`src/rtl/visl_pkg.sv`:
```
// Shared widths, signed types and limits for the MAC accumulator datapath.
package visl_pkg;

    localparam int DATA_W = 16;
    localparam int ACC_W  = 32;
    localparam int LEN_W  = 12;

    typedef logic signed [DATA_W-1:0] data_t;
    typedef logic signed [ACC_W-1:0]  acc_t;

    localparam acc_t ACC_MAX = {1'b0, {(ACC_W-1){1'b1}}};
    localparam acc_t ACC_MIN = {1'b1, {(ACC_W-1){1'b0}}};

    typedef enum logic {
        ST_ACC  = 1'b0,
        ST_HOLD = 1'b1
    } out_state_e;

    // Saturating +1 for the beat counter.
    function automatic logic [LEN_W-1:0] len_sat_inc(input logic [LEN_W-1:0] v);
        return (&v) ? v : v + LEN_W'(1);
    endfunction

endpackage

```
`src/rtl/mac_mul_stage.sv`:
```
// Stage 1: registered full-width signed multiply with valid/last pass-through.
module mac_mul_stage
    import visl_pkg::*;
#(
    parameter int DW = DATA_W
) (
    input  logic                   clk_i,
    input  logic                   rst_i,
    input  logic                   en_i,
    input  logic                   valid_i,
    input  logic                   last_i,
    input  logic signed [DW-1:0]   a_i,
    input  logic signed [DW-1:0]   b_i,
    output logic signed [2*DW-1:0] p_o,
    output logic                   valid_o,
    output logic                   last_o
);

    logic signed [2*DW-1:0] p_q, p_d;
    logic                   v_q, v_d;
    logic                   l_q, l_d;

    always_comb begin
        p_d = p_q;
        v_d = v_q;
        l_d = l_q;
        if (en_i) begin
            v_d = valid_i;
            l_d = last_i;
            // Product register only toggles on real beats.
            if (valid_i) begin
                p_d = a_i * b_i;
            end
        end
    end

    always_ff @(posedge clk_i) begin
        if (rst_i) begin
            p_q <= '0;
            v_q <= 1'b0;
            l_q <= 1'b0;
        end else begin
            p_q <= p_d;
            v_q <= v_d;
            l_q <= l_d;
        end
    end

    assign p_o     = p_q;
    assign valid_o = v_q;
    assign last_o  = l_q;

endmodule

```
`src/rtl/mac_accumulator.sv`:
```
// Signed dot-product accumulator: multiply stage, accumulate stage, result hold FSM.
// Build option MAC_ACC_SATURATE_EN clamps the accumulator on overflow instead of wrapping.
//
// state   | meaning
// ST_ACC  | no result pending; accumulating beats
// ST_HOLD | result presented on out_*, waiting for out_ready_i
module mac_accumulator
    import visl_pkg::*;
#(
    parameter int DW = DATA_W,
    parameter int AW = ACC_W,
    parameter int LW = LEN_W
) (
    input  logic                 clk_i,
    input  logic                 rst_i,
    input  logic                 in_valid_i,
    output logic                 in_ready_o,
    input  logic signed [DW-1:0] a_i,
    input  logic signed [DW-1:0] b_i,
    input  logic                 last_i,
    output logic                 out_valid_o,
    input  logic                 out_ready_i,
    output logic signed [AW-1:0] out_data_o,
    output logic [LW-1:0]        out_len_o,
    output logic                 ovf_o
);

    out_state_e state_q, state_d;

    logic                   en;
    logic                   xfer;
    logic signed [2*DW-1:0] p1;
    logic                   v1, l1;

    logic signed [AW-1:0] acc_q, acc_d, acc_res;
    logic [LW-1:0]        cnt_q, cnt_d, cnt_inc;
    logic                 ovf_q, ovf_d, ovf_acc;
    logic signed [AW:0]   p_ext, sum_w;
    logic                 ovf_beat;
    logic                 load;

    logic signed [AW-1:0] out_data_q, out_data_d;
    logic [LW-1:0]        out_len_q, out_len_d;
    logic                 out_ovf_q, out_ovf_d;

    assign en         = ~(out_valid_o & ~out_ready_i);
    assign in_ready_o = en;
    assign xfer       = in_valid_i & en;

    mac_mul_stage #(.DW(DW)) u_mul (
        .clk_i   (clk_i),
        .rst_i   (rst_i),
        .en_i    (en),
        .valid_i (xfer),
        .last_i  (last_i),
        .a_i     (a_i),
        .b_i     (b_i),
        .p_o     (p1),
        .valid_o (v1),
        .last_o  (l1)
    );

    // One guard bit above AW exposes overflow of the signed sum.
    assign p_ext    = {{(AW+1-2*DW){p1[2*DW-1]}}, p1};
    assign sum_w    = {acc_q[AW-1], acc_q} + p_ext;
    assign ovf_beat = sum_w[AW] ^ sum_w[AW-1];
    assign ovf_acc  = ovf_q | ovf_beat;
    assign cnt_inc  = (&cnt_q) ? cnt_q : cnt_q + LW'(1);
    assign load     = en & v1 & l1;

`ifdef MAC_ACC_SATURATE_EN
    localparam logic signed [AW-1:0] SAT_MAX = {1'b0, {(AW-1){1'b1}}};
    localparam logic signed [AW-1:0] SAT_MIN = {1'b1, {(AW-1){1'b0}}};
    assign acc_res = ovf_beat ? (sum_w[AW] ? SAT_MIN : SAT_MAX) : sum_w[AW-1:0];
`else
    assign acc_res = sum_w[AW-1:0];
`endif

    always_comb begin
        acc_d      = acc_q;
        cnt_d      = cnt_q;
        ovf_d      = ovf_q;
        out_data_d = out_data_q;
        out_len_d  = out_len_q;
        out_ovf_d  = out_ovf_q;
        if (en & v1) begin
            if (l1) begin
                // Final beat: publish and restart the vector in the same cycle.
                out_data_d = acc_res;
                out_len_d  = cnt_inc;
                out_ovf_d  = ovf_acc;
                acc_d      = '0;
                cnt_d      = '0;
                ovf_d      = 1'b0;
            end else begin
                acc_d = acc_res;
                cnt_d = cnt_inc;
                ovf_d = ovf_acc;
            end
        end
    end

    always_ff @(posedge clk_i) begin
        if (rst_i) begin
            acc_q      <= '0;
            cnt_q      <= '0;
            ovf_q      <= 1'b0;
            out_data_q <= '0;
            out_len_q  <= '0;
            out_ovf_q  <= 1'b0;
        end else begin
            acc_q      <= acc_d;
            cnt_q      <= cnt_d;
            ovf_q      <= ovf_d;
            out_data_q <= out_data_d;
            out_len_q  <= out_len_d;
            out_ovf_q  <= out_ovf_d;
        end
    end

    always_ff @(posedge clk_i) begin
        if (rst_i) begin
            state_q <= ST_ACC;
        end else begin
            state_q <= state_d;
        end
    end

    always_comb begin
        state_d = state_q;
        case (state_q)
            ST_ACC: begin
                if (load) begin
                    state_d = ST_HOLD;
                end
            end
            ST_HOLD: begin
                if (out_ready_i) begin
                    state_d = load ? ST_HOLD : ST_ACC;
                end
            end
            default: state_d = ST_ACC;
        endcase
    end

    always_comb begin
        out_valid_o = (state_q == ST_HOLD);
    end

    assign out_data_o = out_data_q;
    assign out_len_o  = out_len_q;
    assign ovf_o      = out_ovf_q;

endmodule

```
`config.mk`:
```
export PLATFORM = asap7
export DESIGN_NAME = mac_accumulator
export DESIGN_NICKNAME = d
export VERILOG_FILES = /design/src/rtl/visl_pkg.sv /design/src/rtl/mac_mul_stage.sv /design/src/rtl/mac_accumulator.sv
export SDC_FILE = /design/constraint.sdc
export NUM_CORES = 1
export LEC_CHECK = 0
export BUFFER_PORTS_ARGS = -buffer_cell BUFx4_ASAP7_75t_R
export CAP_MARGIN = 25
export CELL_PAD_IN_SITES_DETAIL_PLACEMENT = 1
export CELL_PAD_IN_SITES_GLOBAL_PLACEMENT = 2
export CORE_MARGIN = 1.2
export CORE_UTILIZATION = 41
export CORNER = BC
export CTS_CLUSTER_DIAMETER = 25
export DETAILED_ROUTE_END_ITERATION = 12
export PLACE_DENSITY = 0.93
export SKIP_LAST_GASP = 1
export SYNTH_ARGS = -nofsm -noshare
export SYNTH_HDL_FRONTEND = slang
export SYNTH_SLANG_ARGS = --single-unit
```
`constraint.sdc`:
```
# times in ps, capacitances in fF
create_clock -name clk_i -period 765 [get_ports clk_i]
set_input_delay 153 -clock clk_i [delete_from_list [all_inputs] [get_ports clk_i]]
set_output_delay 153 -clock clk_i [all_outputs]
set_load 3 [all_outputs]
```
---- Word-level counts from Yosys, hierarchy flattened ----
Cells that the tools add are included.
word-level totals
  latch bits .............................. 0
  RAM bits ................................ 0
  memories ................................ 0
  memory bits (read-only) ................. 0
  logic and storage cells ................. 32
  input port bits ......................... 37
  flip-flop bits (word level) ............. 125
cells by class
  multiplexer cells ....................... 7
  shift-type cells ........................ 0
  reduce and logical (&&, ||, !) cells .... 3
  equality and inequality tests ........... 0
  multipliers ............................. 1
  $lt $le $gt $ge ......................... 0
  add/sub/neg operators ................... 2
  divide/modulo/power cells ............... 0
  bitwise logic cells ..................... 9
operators with widths
  kind                                            count
  adder 32 x 32 -> 33 bit                         1
  multiplier 16 x 16 -> 32 bit                    1
  2-to-1 mux 32 bit                               1
  2-to-1 mux 12 bit                               2
  adder 12 x 1 -> 12 bit (second input constant)  1
  AND reduction 12 bit                            1
  AND 1 bit                                       4
  AND reduction 2 bit                             2
  2-to-1 mux 1 bit                                3
  NOT 1 bit                                       3
  case mux 1 bit (2 select lines)                 1
  OR 1 bit                                        1
  XOR 1 bit                                       1

---- Depth between registers and ports, before layout ----
Gate-level depths: netlist (run 1).
  depth after elaboration ................. 8
  gate-level depth with buffers ........... 27
  depth with buffers taken out ............ 25

---- Cells and area by module ----
A second synthesis (run 1) with hierarchy kept.
unflattened totals
  cell total of the unflattened synthesis .. 2218
  area total of the unflattened synthesis .. 252.744 µm²
modules (own cells, without submodules)
  module           cells each  area each (µm²)  times used
  mac_mul_stage    1525        164.623          1
  mac_accumulator  693         88.122           1

---- Least setup slack after synthesis (run 1) ----
No wires, ideal clock.
  path type ............................... input port to flip-flop
  start ................................... in b_i[1]
  end ..................................... reg u_mul.p_q[30], in the netlist u_mul.p_o[30]
  path slack .............................. 20.4 ps
  required time ........................... 750.0 ps
  library setup time ...................... 15.0 ps
  cell stages on the path ................. 22
  data arrival time ....................... 729.5 ps
  cells stage by stage .................... BUFx2 -> BUFx2 -> AND2x2 -> FAx1 -> INVx1 -> FAx1 -> FAx1 -> FAx1 -> INVx1 -> FAx1 -> INVx1 -> FAx1 -> XNOR2x2 -> OR3x1 -> OA31x2 -> OA31x2 -> OR3x1 -> OA211x2 -> OA21x2 -> XNOR2x2 -> AO21x1 -> AND2x2
between the ends
  word-level cells in the longest chain between the ends .. 1
ends and longest elaborated chain
  item                          line                   RTL
  start: declaration            mac_accumulator.sv:19  input logic signed [DW-1:0] b_i,
  multiplier 16 x 16 -> 32 bit  mac_mul_stage.sv:32    p_d = a_i * b_i;
  end signal: assignment        mac_mul_stage.sv:43    p_q <= p_d;
  end: declaration              mac_mul_stage.sv:19    logic signed [2*DW-1:0] p_q, p_d;
Every way passes these cells.
A chain may end at the register's enable or synchronous reset.

---- Worst setup path in the final report (run 1) ----
  start ................................... in b_i[2]
  end ..................................... reg u_mul.p_q[28], in the netlist u_mul.p_o[28]
Same word-level chain as after synthesis.

==> results of run 1 <==
[where the power goes]
group          switching (mW)  total [mW]  internal [mW]
combinational            1.89        4.05           2.16
sequential             0.0491       0.367          0.317
clock                   0.131       0.418          0.287
[final cells by class]
type                       count  share of cell area, %
clock buffer                  24                  2.870
clock inverter                 8                 0.3545
inverter                     478                  8.098
multi-input combinational   1367                  67.73
sequential                   125                  14.07
tap                          178                  2.003
timing repair buffer         126                  4.879
[path summary, 6_finish.rpt]
kind                   end          from  slack (ps)  depth (start not counted)
max          u_mul.p_o[28]        b_i[2]          51                         26
min           out_len_o[4]  out_len_o[4]          35                          1
min reg2reg   out_len_o[4]  out_len_o[4]          35                          1
max reg2reg          ovf_q      acc_q[0]         220                         23
[critical path, cell delays in order]
cell and delay (ps):
BUFx4 22, AND2x2 22, FAx1 51, INVx1 24, XNOR2x2 26, AND3x1 26, NOR2x1 16, FAx1 55
INVx1 14, FAx1 29, INVx1 14, FAx1 19, INVx1 13, FAx1 23, INVx1 15, FAx1 27
MAJx2 29, OA21x2 20, OA31x2 26, OA31x2 25, OR3x1 14, OA211x2 23, OA21x2 20, OA21x2 16
XOR2x2 19, AOI21x1 8
[layer usage]
layer / vias to the layer above / global-route usage (%) / share of wire (%)
M7: - / 0 / 0
M6: 0 / 0 / 0
M5: 0 / 0.7972 / 0.87
M4: 46 / 1.422 / 7.3
M3: 672 / 18.00 / 51
M2: 9304 / 21.19 / 41
M1: 5892 / - / -
[synth_stat cells (3+ instances only)]
cell type	number	area, sq um
AND2x2	281	24.58
AND3x1	41	3.587
AND4x1	13	1.327
AO211x2	3	0.6998
AO21x1	46	4.024
AO221x1	6	0.8748
AO22x1	7	0.9185
AO32x1	3	0.3499
AOI211x1	5	0.8748
AOI21x1	24	2.799
BUFx2	108	7.873
BUFx3	4	0.3499
BUFx6f	4	0.5832
DFFHQNx1	125	36.45
FAx1	241	49.19
INVx1	477	20.86
MAJx2	65	8.529
NAND2x1	63	5.511
NOR2x1	85	7.436
NOR3x1	3	0.4811
OA211x2	34	3.966
OA21x2	52	5.307
OA31x2	5	1.094
OAI21x1	18	2.100
OAI22x1	64	9.331
OR2x2	43	3.762
OR3x1	38	3.324
OR4x1	13	1.327
OR5x1	5	0.5832
XNOR2x1	4	0.6998
XNOR2x2	113	18.12
XOR2x2	77	12.35
[cell families (layout without fill, tap and decap cells)]
logic type,Yosys count,in the layout,share of synthesized area (%)
buffers and inverters,595,636,12.37
and+or+nand+nor,594,594,22.05
adders and majority gates,306,306,23.87
AOI/OAI and AO/OA,273,273,13.75
xor gates and xnor gates,194,194,12.89
DFF,125,125,15.07
[through the flow]
step | total power [mW] | instance area [sq um] | util (%) | cells
floorplan | 4.114 | 241.8 | - | 2087
global placement | 4.400 | 250.2 | 43.05 | 2271
detailed placement | 4.451 | 250.6 | 43.10 | 2272
CTS | 4.865 | 258.9 | 44.54 | 2304
global route | 5.035 | 259.1 | 44.57 | 2306
finish | 4.835 | 259.1 | 44.57 | 2306
[sequential cells by signal (all words and copies together) (netlist names)]
register,count
out_data_o,32
ovf_o,1
u_mul.last_o,1
ovf_q,1
out_len_o,12
u_mul.valid_o,1
out_valid_o,1
cnt_q,12
acc_q,32
u_mul.p_o,32
==> flow_metrics.env, run 1 <==
export IMPL_setup_viol=0
export IMPL_crit_type="input pin to register"
export IMPL_drc_errors=0
export IMPL_first_pass_iters=4
export IMPL_cts_repair_resize_count=0
export IMPL_overflow=0
export IMPL_synth_seq_cells=125
export IMPL_wl_per_cell_microns=2.151
export IMPL_tightest_slew_ps=193.9
export IMPL_ys_seq_area_share_pct=15.07
export IMPL_hold_viol_final=0
export IMPL_io_buffers=83
export IMPL_finalNetCount=2393
export IMPL_die_width_microns=26.68
export IMPL_slew_headroom_pct=39.42
export IMPL_fill_cells=3748
export IMPL_syn_area_sq_um=241.8
export IMPL_gp_congestion=0.5762
export IMPL_grt_max_degree=62
export IMPL_rsz0062_at_grt="false"
export IMPL_m4WireLength_microns=364
export IMPL_diodes=0
export IMPL_ys_types=44
export IMPL_num_vias=15910
export IMPL_numCtsBuffers=17
export IMPL_postCtsSetupBuffers=0
export IMPL_timing_hold_ws_ps=35.14
export IMPL_async_flop_share_pct=0
export IMPL_synth_cells=2087
export IMPL_worst_endpoint_arrival_ps=756
export IMPL_setup_slack_ps=51.46
export IMPL_dieHeight_microns=26.68
export IMPL_holdBufCountCts=0
export IMPL_tns_ps=0
export IMPL_synth_fp_nets=2365
export IMPL_cts_sinks=125
export IMPL_drv_slew=0
export IMPL_multi_input_area_sq_um=175.5
export IMPL_io_pins=84
export IMPL_status="completed"
export IMPL_cts_buffer_depth=2
export IMPL_syn_avg_cell_area_sq_um=0.1159
export IMPL_fmax_ghz=1.401
export IMPL_post_route_min_period_ps=713.5
export IMPL_p_leak_nw=189.8
export IMPL_wl_m3_microns=2509
export IMPL_finalClockSkew_ps=8.948
export IMPL_crit_required_ps=808
export IMPL_drt_iter0_markers=403
export IMPL_vias_per_cell=6.901
export IMPL_syn2layout_area_growth_pct=7.152
export IMPL_regArea_sq_um=36.45
export IMPL_peakVddDrop_v=0.008347
export IMPL_ys_warnings_count=1
export IMPL_dieArea_sq_um=712.0
export IMPL_final_period_utilization_pct=93.27
export IMPL_cp_max_fo=12
export IMPL_end_kind="register"
export IMPL_core_sq_um=581.3
export IMPL_final_cell_mix="477 x INVx1, 281 x AND2x2, 241 x FAx1"
export IMPL_grt_use_total_pct=8.581
export IMPL_ant_nets=0
export IMPL_cts_root_buf="BUFx8"
export IMPL_cp_start_kind="input pin"
export IMPL_drive_above_1_share_pct=39.61
export IMPL_htree_levels=4
export IMPL_cap_violations=0
export IMPL_wl_microns=4961
export IMPL_synth_ff_type="DFFHQNx1"
export IMPL_rows=89
export IMPL_p_per_area_nw_per_um2=18660
export IMPL_final_common_cell="INVx1"
export IMPL_grt_pass1_wl_microns=8091
export IMPL_first_global_vias=15920
export IMPL_cts_tree="done"
export IMPL_m2_length_microns=2043
export IMPL_dp_hpwl_microns=4110
export IMPL_worstSkewPairLatency_ps=61
export IMPL_place_ws_ps=-46.96
export IMPL_clkTransAtPathRegs_ps=10
export IMPL_initial_core_util_pct=41.59
export IMPL_min_path_type="register to register"
(Power assumes the default switching activity.)
==> run 2, diff against run 1 <==
CORE_MARGIN = 1.5   (was 1.2)
==> flow_metrics.env, run 2 (same netlist as run 1, synthesis figures left out) <==
export IMPL_status="completed"
export IMPL_dp_hpwl_microns=4173
export IMPL_regArea_sq_um=36.45
export IMPL_holdBufCountCts=0
export IMPL_critical_path_slowest_cell="FAx1"
export IMPL_cts_tree="done"
export IMPL_worstSkewPairLatency_ps=61
export IMPL_placed_cell_area_sq_um=250.9
export IMPL_grt_pass1_wl_microns=8189
export IMPL_overflow=0
export IMPL_drc_errors=0
export IMPL_cts_buffer_depth=2
export IMPL_stdcell_area_sq_um=258.6
export IMPL_final_cell_mix="477 x INVx1, 281 x AND2x2, 241 x FAx1"
export IMPL_p_sw_share_pct=43.27
export IMPL_m4WireLength_microns=376
export IMPL_place_ws_ps=-37.80
export IMPL_tightest_slew_ps=199.4
export IMPL_grt_use_total_pct=8.398
export IMPL_final_util_pct=44.38
export IMPL_p_total_mw=4.796
export IMPL_fmax_ghz=1.362
export IMPL_cp_max_fo=9
export IMPL_peakVddDrop_v=0.007656
export IMPL_io_pins=84
export IMPL_multi_input_area_sq_um=175.5
export IMPL_hold_path_startpoint="ovf_o"
export IMPL_first_global_vias=15810
export IMPL_cp_common_cell="FAx1"
export IMPL_die_width_microns=27.28
export IMPL_cp_start_kind="input pin"
export IMPL_min_path_type="register to register"
export IMPL_postCtsSetupBuffers=0
export IMPL_core_sq_um=582.6
export IMPL_dieHeight_microns=27.28
export IMPL_clkPwrFrac_pct=7.8
export IMPL_num_vias=16180
export IMPL_rows=89
export IMPL_pwr_share_seq_pct=7.6
export IMPL_ant_nets=0
export IMPL_cts_repair_resize_count=0
export IMPL_setup_slack_ps=30.72
export IMPL_combPwrFrac_pct=84.6
export IMPL_finalClockSkew_ps=6.265
export IMPL_htree_levels=4
export IMPL_r2r_setup_slack_ps=218
export IMPL_tns_ps=0
export IMPL_grt_max_degree=47
export IMPL_fill_cells=3766
export IMPL_syn2layout_area_growth_pct=6.940
export IMPL_cap_violations=0
export IMPL_m2_length_microns=2105
export IMPL_cpLargestDelayFamily="adder cells"
export IMPL_end_kind="register"
export IMPL_rsz0062_at_grt="false"
export IMPL_slew_headroom_pct=37.68
export IMPL_first_pass_iters=4
export IMPL_timing_rr_start="acc_q[0]"
export IMPL_worst_endpoint_arrival_ps=781
export IMPL_final_common_cell="INVx1"
export IMPL_wl_per_cell_microns=2.181
export IMPL_p_leak_nw=188.9
export IMPL_crit_type="input pin to register"
export IMPL_vias_per_cell=7.009
export IMPL_hold_viol_final=0
export IMPL_p_per_area_nw_per_um2=18550
export IMPL_setup_viol=0
export IMPL_cts_root_buf="BUFx8"
export IMPL_wl_microns=5037
export IMPL_gp_congestion=0.5783
export IMPL_post_route_min_period_ps=734.3
export IMPL_diodes=0
export IMPL_wl_m3_microns=2516
export IMPL_drive_above_1_share_pct=39.70
export IMPL_numCtsBuffers=17
export IMPL_crit_path_cell_trace="BUFx4 > XOR2x2 > XOR2x2 > AND2x2 > FAx1 > FAx1 > FAx1 > INVx1 > FAx1 > INVx1 > FAx1 > XOR2x2 > AND4x1 > INVx1 > OA21x2 > OA21x2 > XNOR2x2 > AO21x1 > AND2x2"
export IMPL_clkTransAtPathRegs_ps=9
export IMPL_finalNetCount=2396
export IMPL_crit_required_ps=812
export IMPL_cell_internal_pwr_mw=2.721
export IMPL_cts_sinks=125
export IMPL_io_buffers=83
export IMPL_dieArea_sq_um=744.4
export IMPL_cpPeakStageDelay_ps=109
export IMPL_drv_slew=0
export IMPL_final_period_utilization_pct=95.98
export IMPL_worstPathBufferInverterCount=4
export IMPL_worstSetupStartpoint="b_i[7]"
export IMPL_initial_core_util_pct=41.50
export IMPL_drt_iter0_markers=362
export IMPL_switchingPower_mw=2.076
==> run 2: cell count changes in the layout (fill, tap and decap cells not counted), sizes merged <==
cell	delta
BUF	-2
CKINVDC	+1
INV	+4
==> run 2: final cells by class <==
cell class,count,area share [%]
multi-input cells,1367,67.86
clock inverters,13,0.6428
flip-flops and latches,125,14.10
repair buffers,129,4.968
well taps,178,2.007
clock buffers,19,2.312
inverters,478,8.114
==> run 2: final timing paths <==
kind | to | cells after the start
hold reg to reg | ovf_o | 1
setup reg to reg | ovf_q | 23
hold / removal | ovf_o | 1
setup / recovery | u_mul.p_o[30] | 19
==> run 2: power groups by stage <==
| stage | Combinational (mW) | Sequential (mW) | Clock [mW] |
|---|---|---|---|
| 5_1_grt | 4.24 | 0.370 | 0.385 |
| 3_3_place_gp | 4.03 | 0.372 | 0 |
| 3_5_place_dp | 4.08 | 0.374 | 0 |
| 2_1_floorplan | 3.76 | 0.354 | 0 |
| 4_1_cts | 4.08 | 0.367 | 0.376 |
| 6_report | 4.06 | 0.367 | 0.374 |
==> run 2: through the flow <==
step,hold slack [ps],instances
global placement,34.83,2276
global route,36.21,2309
floorplan,34.01,2087
detailed placement,35.10,2277
CTS,35.33,2309
finish,34.93,2309
==> run 2: routing by layer <==
| metal | global-route usage (%) | share of wire (%) |
|---|---|---|
| M2 | 21.14 | 42 |
| M3 | 17.13 | 50 |
| M6 | 0 | 0 |
| M7 | 0 | 0 |
| M5 | 0.8422 | 0.75 |
| M4 | 1.536 | 7.5 |
==> run 3, diff against run 2 <==
CORE_ASPECT_RATIO = 2   (was unset)
==> flow_metrics.env, run 3 (same netlist as run 1, synthesis figures left out) <==
export IMPL_status="completed"
export IMPL_ant_nets=0
export IMPL_final_cell_mix="477 x INVx1, 281 x AND2x2, 241 x FAx1"
export IMPL_dieArea_sq_um=753.2
export IMPL_drt_iter0_markers=346
export IMPL_postCtsSetupBuffers=0
export IMPL_grt_use_total_pct=8.563
export IMPL_wl_per_cell_microns=2.180
export IMPL_die_width_microns=20.17
export IMPL_end_kind="register"
export IMPL_timing_hold_ws_ps=34.88
export IMPL_tns_ps=0
export IMPL_p_leak_nw=188.3
export IMPL_dp_hpwl_microns=4505
export IMPL_cts_repair_resize_count=0
export IMPL_r2r_setup_slack_ps=215
export IMPL_first_pass_iters=4
export IMPL_io_buffers=83
export IMPL_ff2ff_path_depth=23
export IMPL_path_depth=22
export IMPL_rsz0062_at_grt="false"
export IMPL_vias_per_cell=6.613
export IMPL_fmax_ghz=1.395
export IMPL_final_period_utilization_pct=93.69
export IMPL_wl_microns=5179
export IMPL_numCtsBuffers=17
export IMPL_gp_congestion=0.5726
export IMPL_stdcell_area_sq_um=259.7
export IMPL_grt_pass1_wl_microns=8451
export IMPL_cts_buffer_depth=2
export IMPL_hold_path_startpoint="out_len_o[10]"
export IMPL_cts_tree="done"
export IMPL_placed_cell_area_sq_um=252.4
export IMPL_num_vias=15710
export IMPL_first_global_vias=16600
export IMPL_worst_endpoint_arrival_ps=762
export IMPL_whs_endpoint="out_len_o[10]"
export IMPL_syn2layout_area_growth_pct=7.386
export IMPL_overflow=0
export IMPL_drc_errors=0
export IMPL_cpLargestDelayFamily="adder cells"
export IMPL_diodes=0
export IMPL_cts_sinks=125
export IMPL_io_pins=84
export IMPL_cp_start_kind="input pin"
export IMPL_rows=126
export IMPL_grt_max_degree=48
export IMPL_slew_headroom_pct=39.45
export IMPL_cts_root_buf="BUFx8"
export IMPL_finalClockSkew_ps=9.947
export IMPL_crit_type="input pin to register"
export IMPL_cp_common_cell="FAx1"
export IMPL_drv_slew=0
export IMPL_drive_above_1_share_pct=39.50
export IMPL_fill_cells=3841
export IMPL_hold_viol_final=0
export IMPL_cpPeakStageDelay_ps=79
export IMPL_tightest_slew_ps=193.8
export IMPL_clkTransAtPathRegs_ps=9
export IMPL_peakVddDrop_v=0.006653
export IMPL_worstPathBufferInverterCount=4
export IMPL_min_path_type="register to register"
export IMPL_crit_path_cell_trace="BUFx4 > BUFx6f > AND2x2 > FAx1 > INVx1 > FAx1 > NOR2x1 > FAx1 > XOR2x2 > FAx1 > INVx1 > FAx1 > MAJx2 > OA21x2 > OA31x2 > OA31x2 > OR3x1 > OA211x2 > OA21x2 > OA21x2 > XOR2x2 > AOI21x1"
export IMPL_p_per_area_nw_per_um2=18400
export IMPL_initial_core_util_pct=41.52
export IMPL_timing_rr_start="u_mul.p_o[0]"
export IMPL_setup_viol=0
export IMPL_finalNetCount=2391
export IMPL_core_sq_um=582.4
export IMPL_worstSkewPairLatency_ps=63
export IMPL_critical_path_slowest_cell="FAx1"
export IMPL_r2r_end="ovf_q"
export IMPL_cp_max_fo=12
export IMPL_holdBufCountCts=0
export IMPL_htree_levels=4
export IMPL_post_route_min_period_ps=716.7
export IMPL_dieHeight_microns=37.34
export IMPL_final_common_cell="INVx1"
export IMPL_crit_required_ps=810
export IMPL_hold_path_cell_count=1
export IMPL_cap_violations=0
[run 3: changes by cell type in the layout (fill, tap and decap cells not counted)]
cell          previous run  this run
INVx5                    6         0
BUFx12                   1         5
BUFx3                   43        39
BUFx2                    0         3
BUFx4f                   0         3
INVx3                    4         1
CKINVDCx5p33             2         0
BUFx16f                 17        16
BUFx24                   1         0
[run 3: worst max-delay path by stage]
stage | slack [ps] | end | from
2_1_floorplan | 20 | u_mul.p_o[30] | b_i[1]
3_3_place_gp | -2 | u_mul.p_o[30] | b_i[2]
3_5_place_dp | -12 | u_mul.p_o[30] | b_i[2]
4_1_cts | 50 | u_mul.p_o[28] | b_i[2]
5_1_grt | 31 | u_mul.p_o[28] | b_i[2]
6_report | 48 | u_mul.p_o[28] | b_i[2]
[run 3: layout make-up]
cell class	instances	area, sq um	area share (%)
Inverter	478	20.98	8.080
Multi-Input combinational cell	1367	175.5	67.58
Timing Repair Buffer	124	12.17	4.689
Tap cell	252	7.348	2.830
Clock buffer	28	7.042	2.712
Sequential cell	125	36.45	14.04
Clock inverter	2	0.1895	0.07300
[run 3: metal layers]
metal	track usage (%)	up-vias	wire, microns
M3	21.83	552	3161
M5	1.758	0	128
M1	-	5886	-
M6	0	0	0
M4	1.202	65	237
M7	0	-	0
M2	15.76	9209	1651
[run 3: worst register-to-register path: cells and delay by family (launching register included)]
| family | cells | stage delay (ps) |
|---|---|---|
| adders and majority gates | 10 | 247 |
| xor gates and xnor gates | 1 | 34 |
| AOI/OAI and AO/OA | 7 | 157 |
| and+or+nand+nor | 2 | 22 |
| DFF | 1 | 47 |
| buffers and inverters | 3 | 33 |
[run 3: through the flow]
| stage | setup slack [ps] | utilization, % | cells | total power, mW |
|---|---|---|---|---|
| 3_3_place_gp | -2.249 | 43.35 | 2346 | 4.393 |
| 3_5_place_dp | -12.37 | 43.35 | 2346 | 4.442 |
| 5_1_grt | 31.19 | 44.59 | 2376 | 4.983 |
| 2_1_floorplan | 20.42 | - | 2087 | 4.114 |
| 4_1_cts | 49.85 | 44.59 | 2376 | 4.818 |
| 6_report | 48.26 | 44.59 | 2376 | 4.778 |
[run 3: power breakdown]
group	internal, mW	total (mW)	switching [mW]
clock	0.259	0.376	0.117
sequential	0.318	0.367	0.0489
combinational	2.14	4.03	1.90
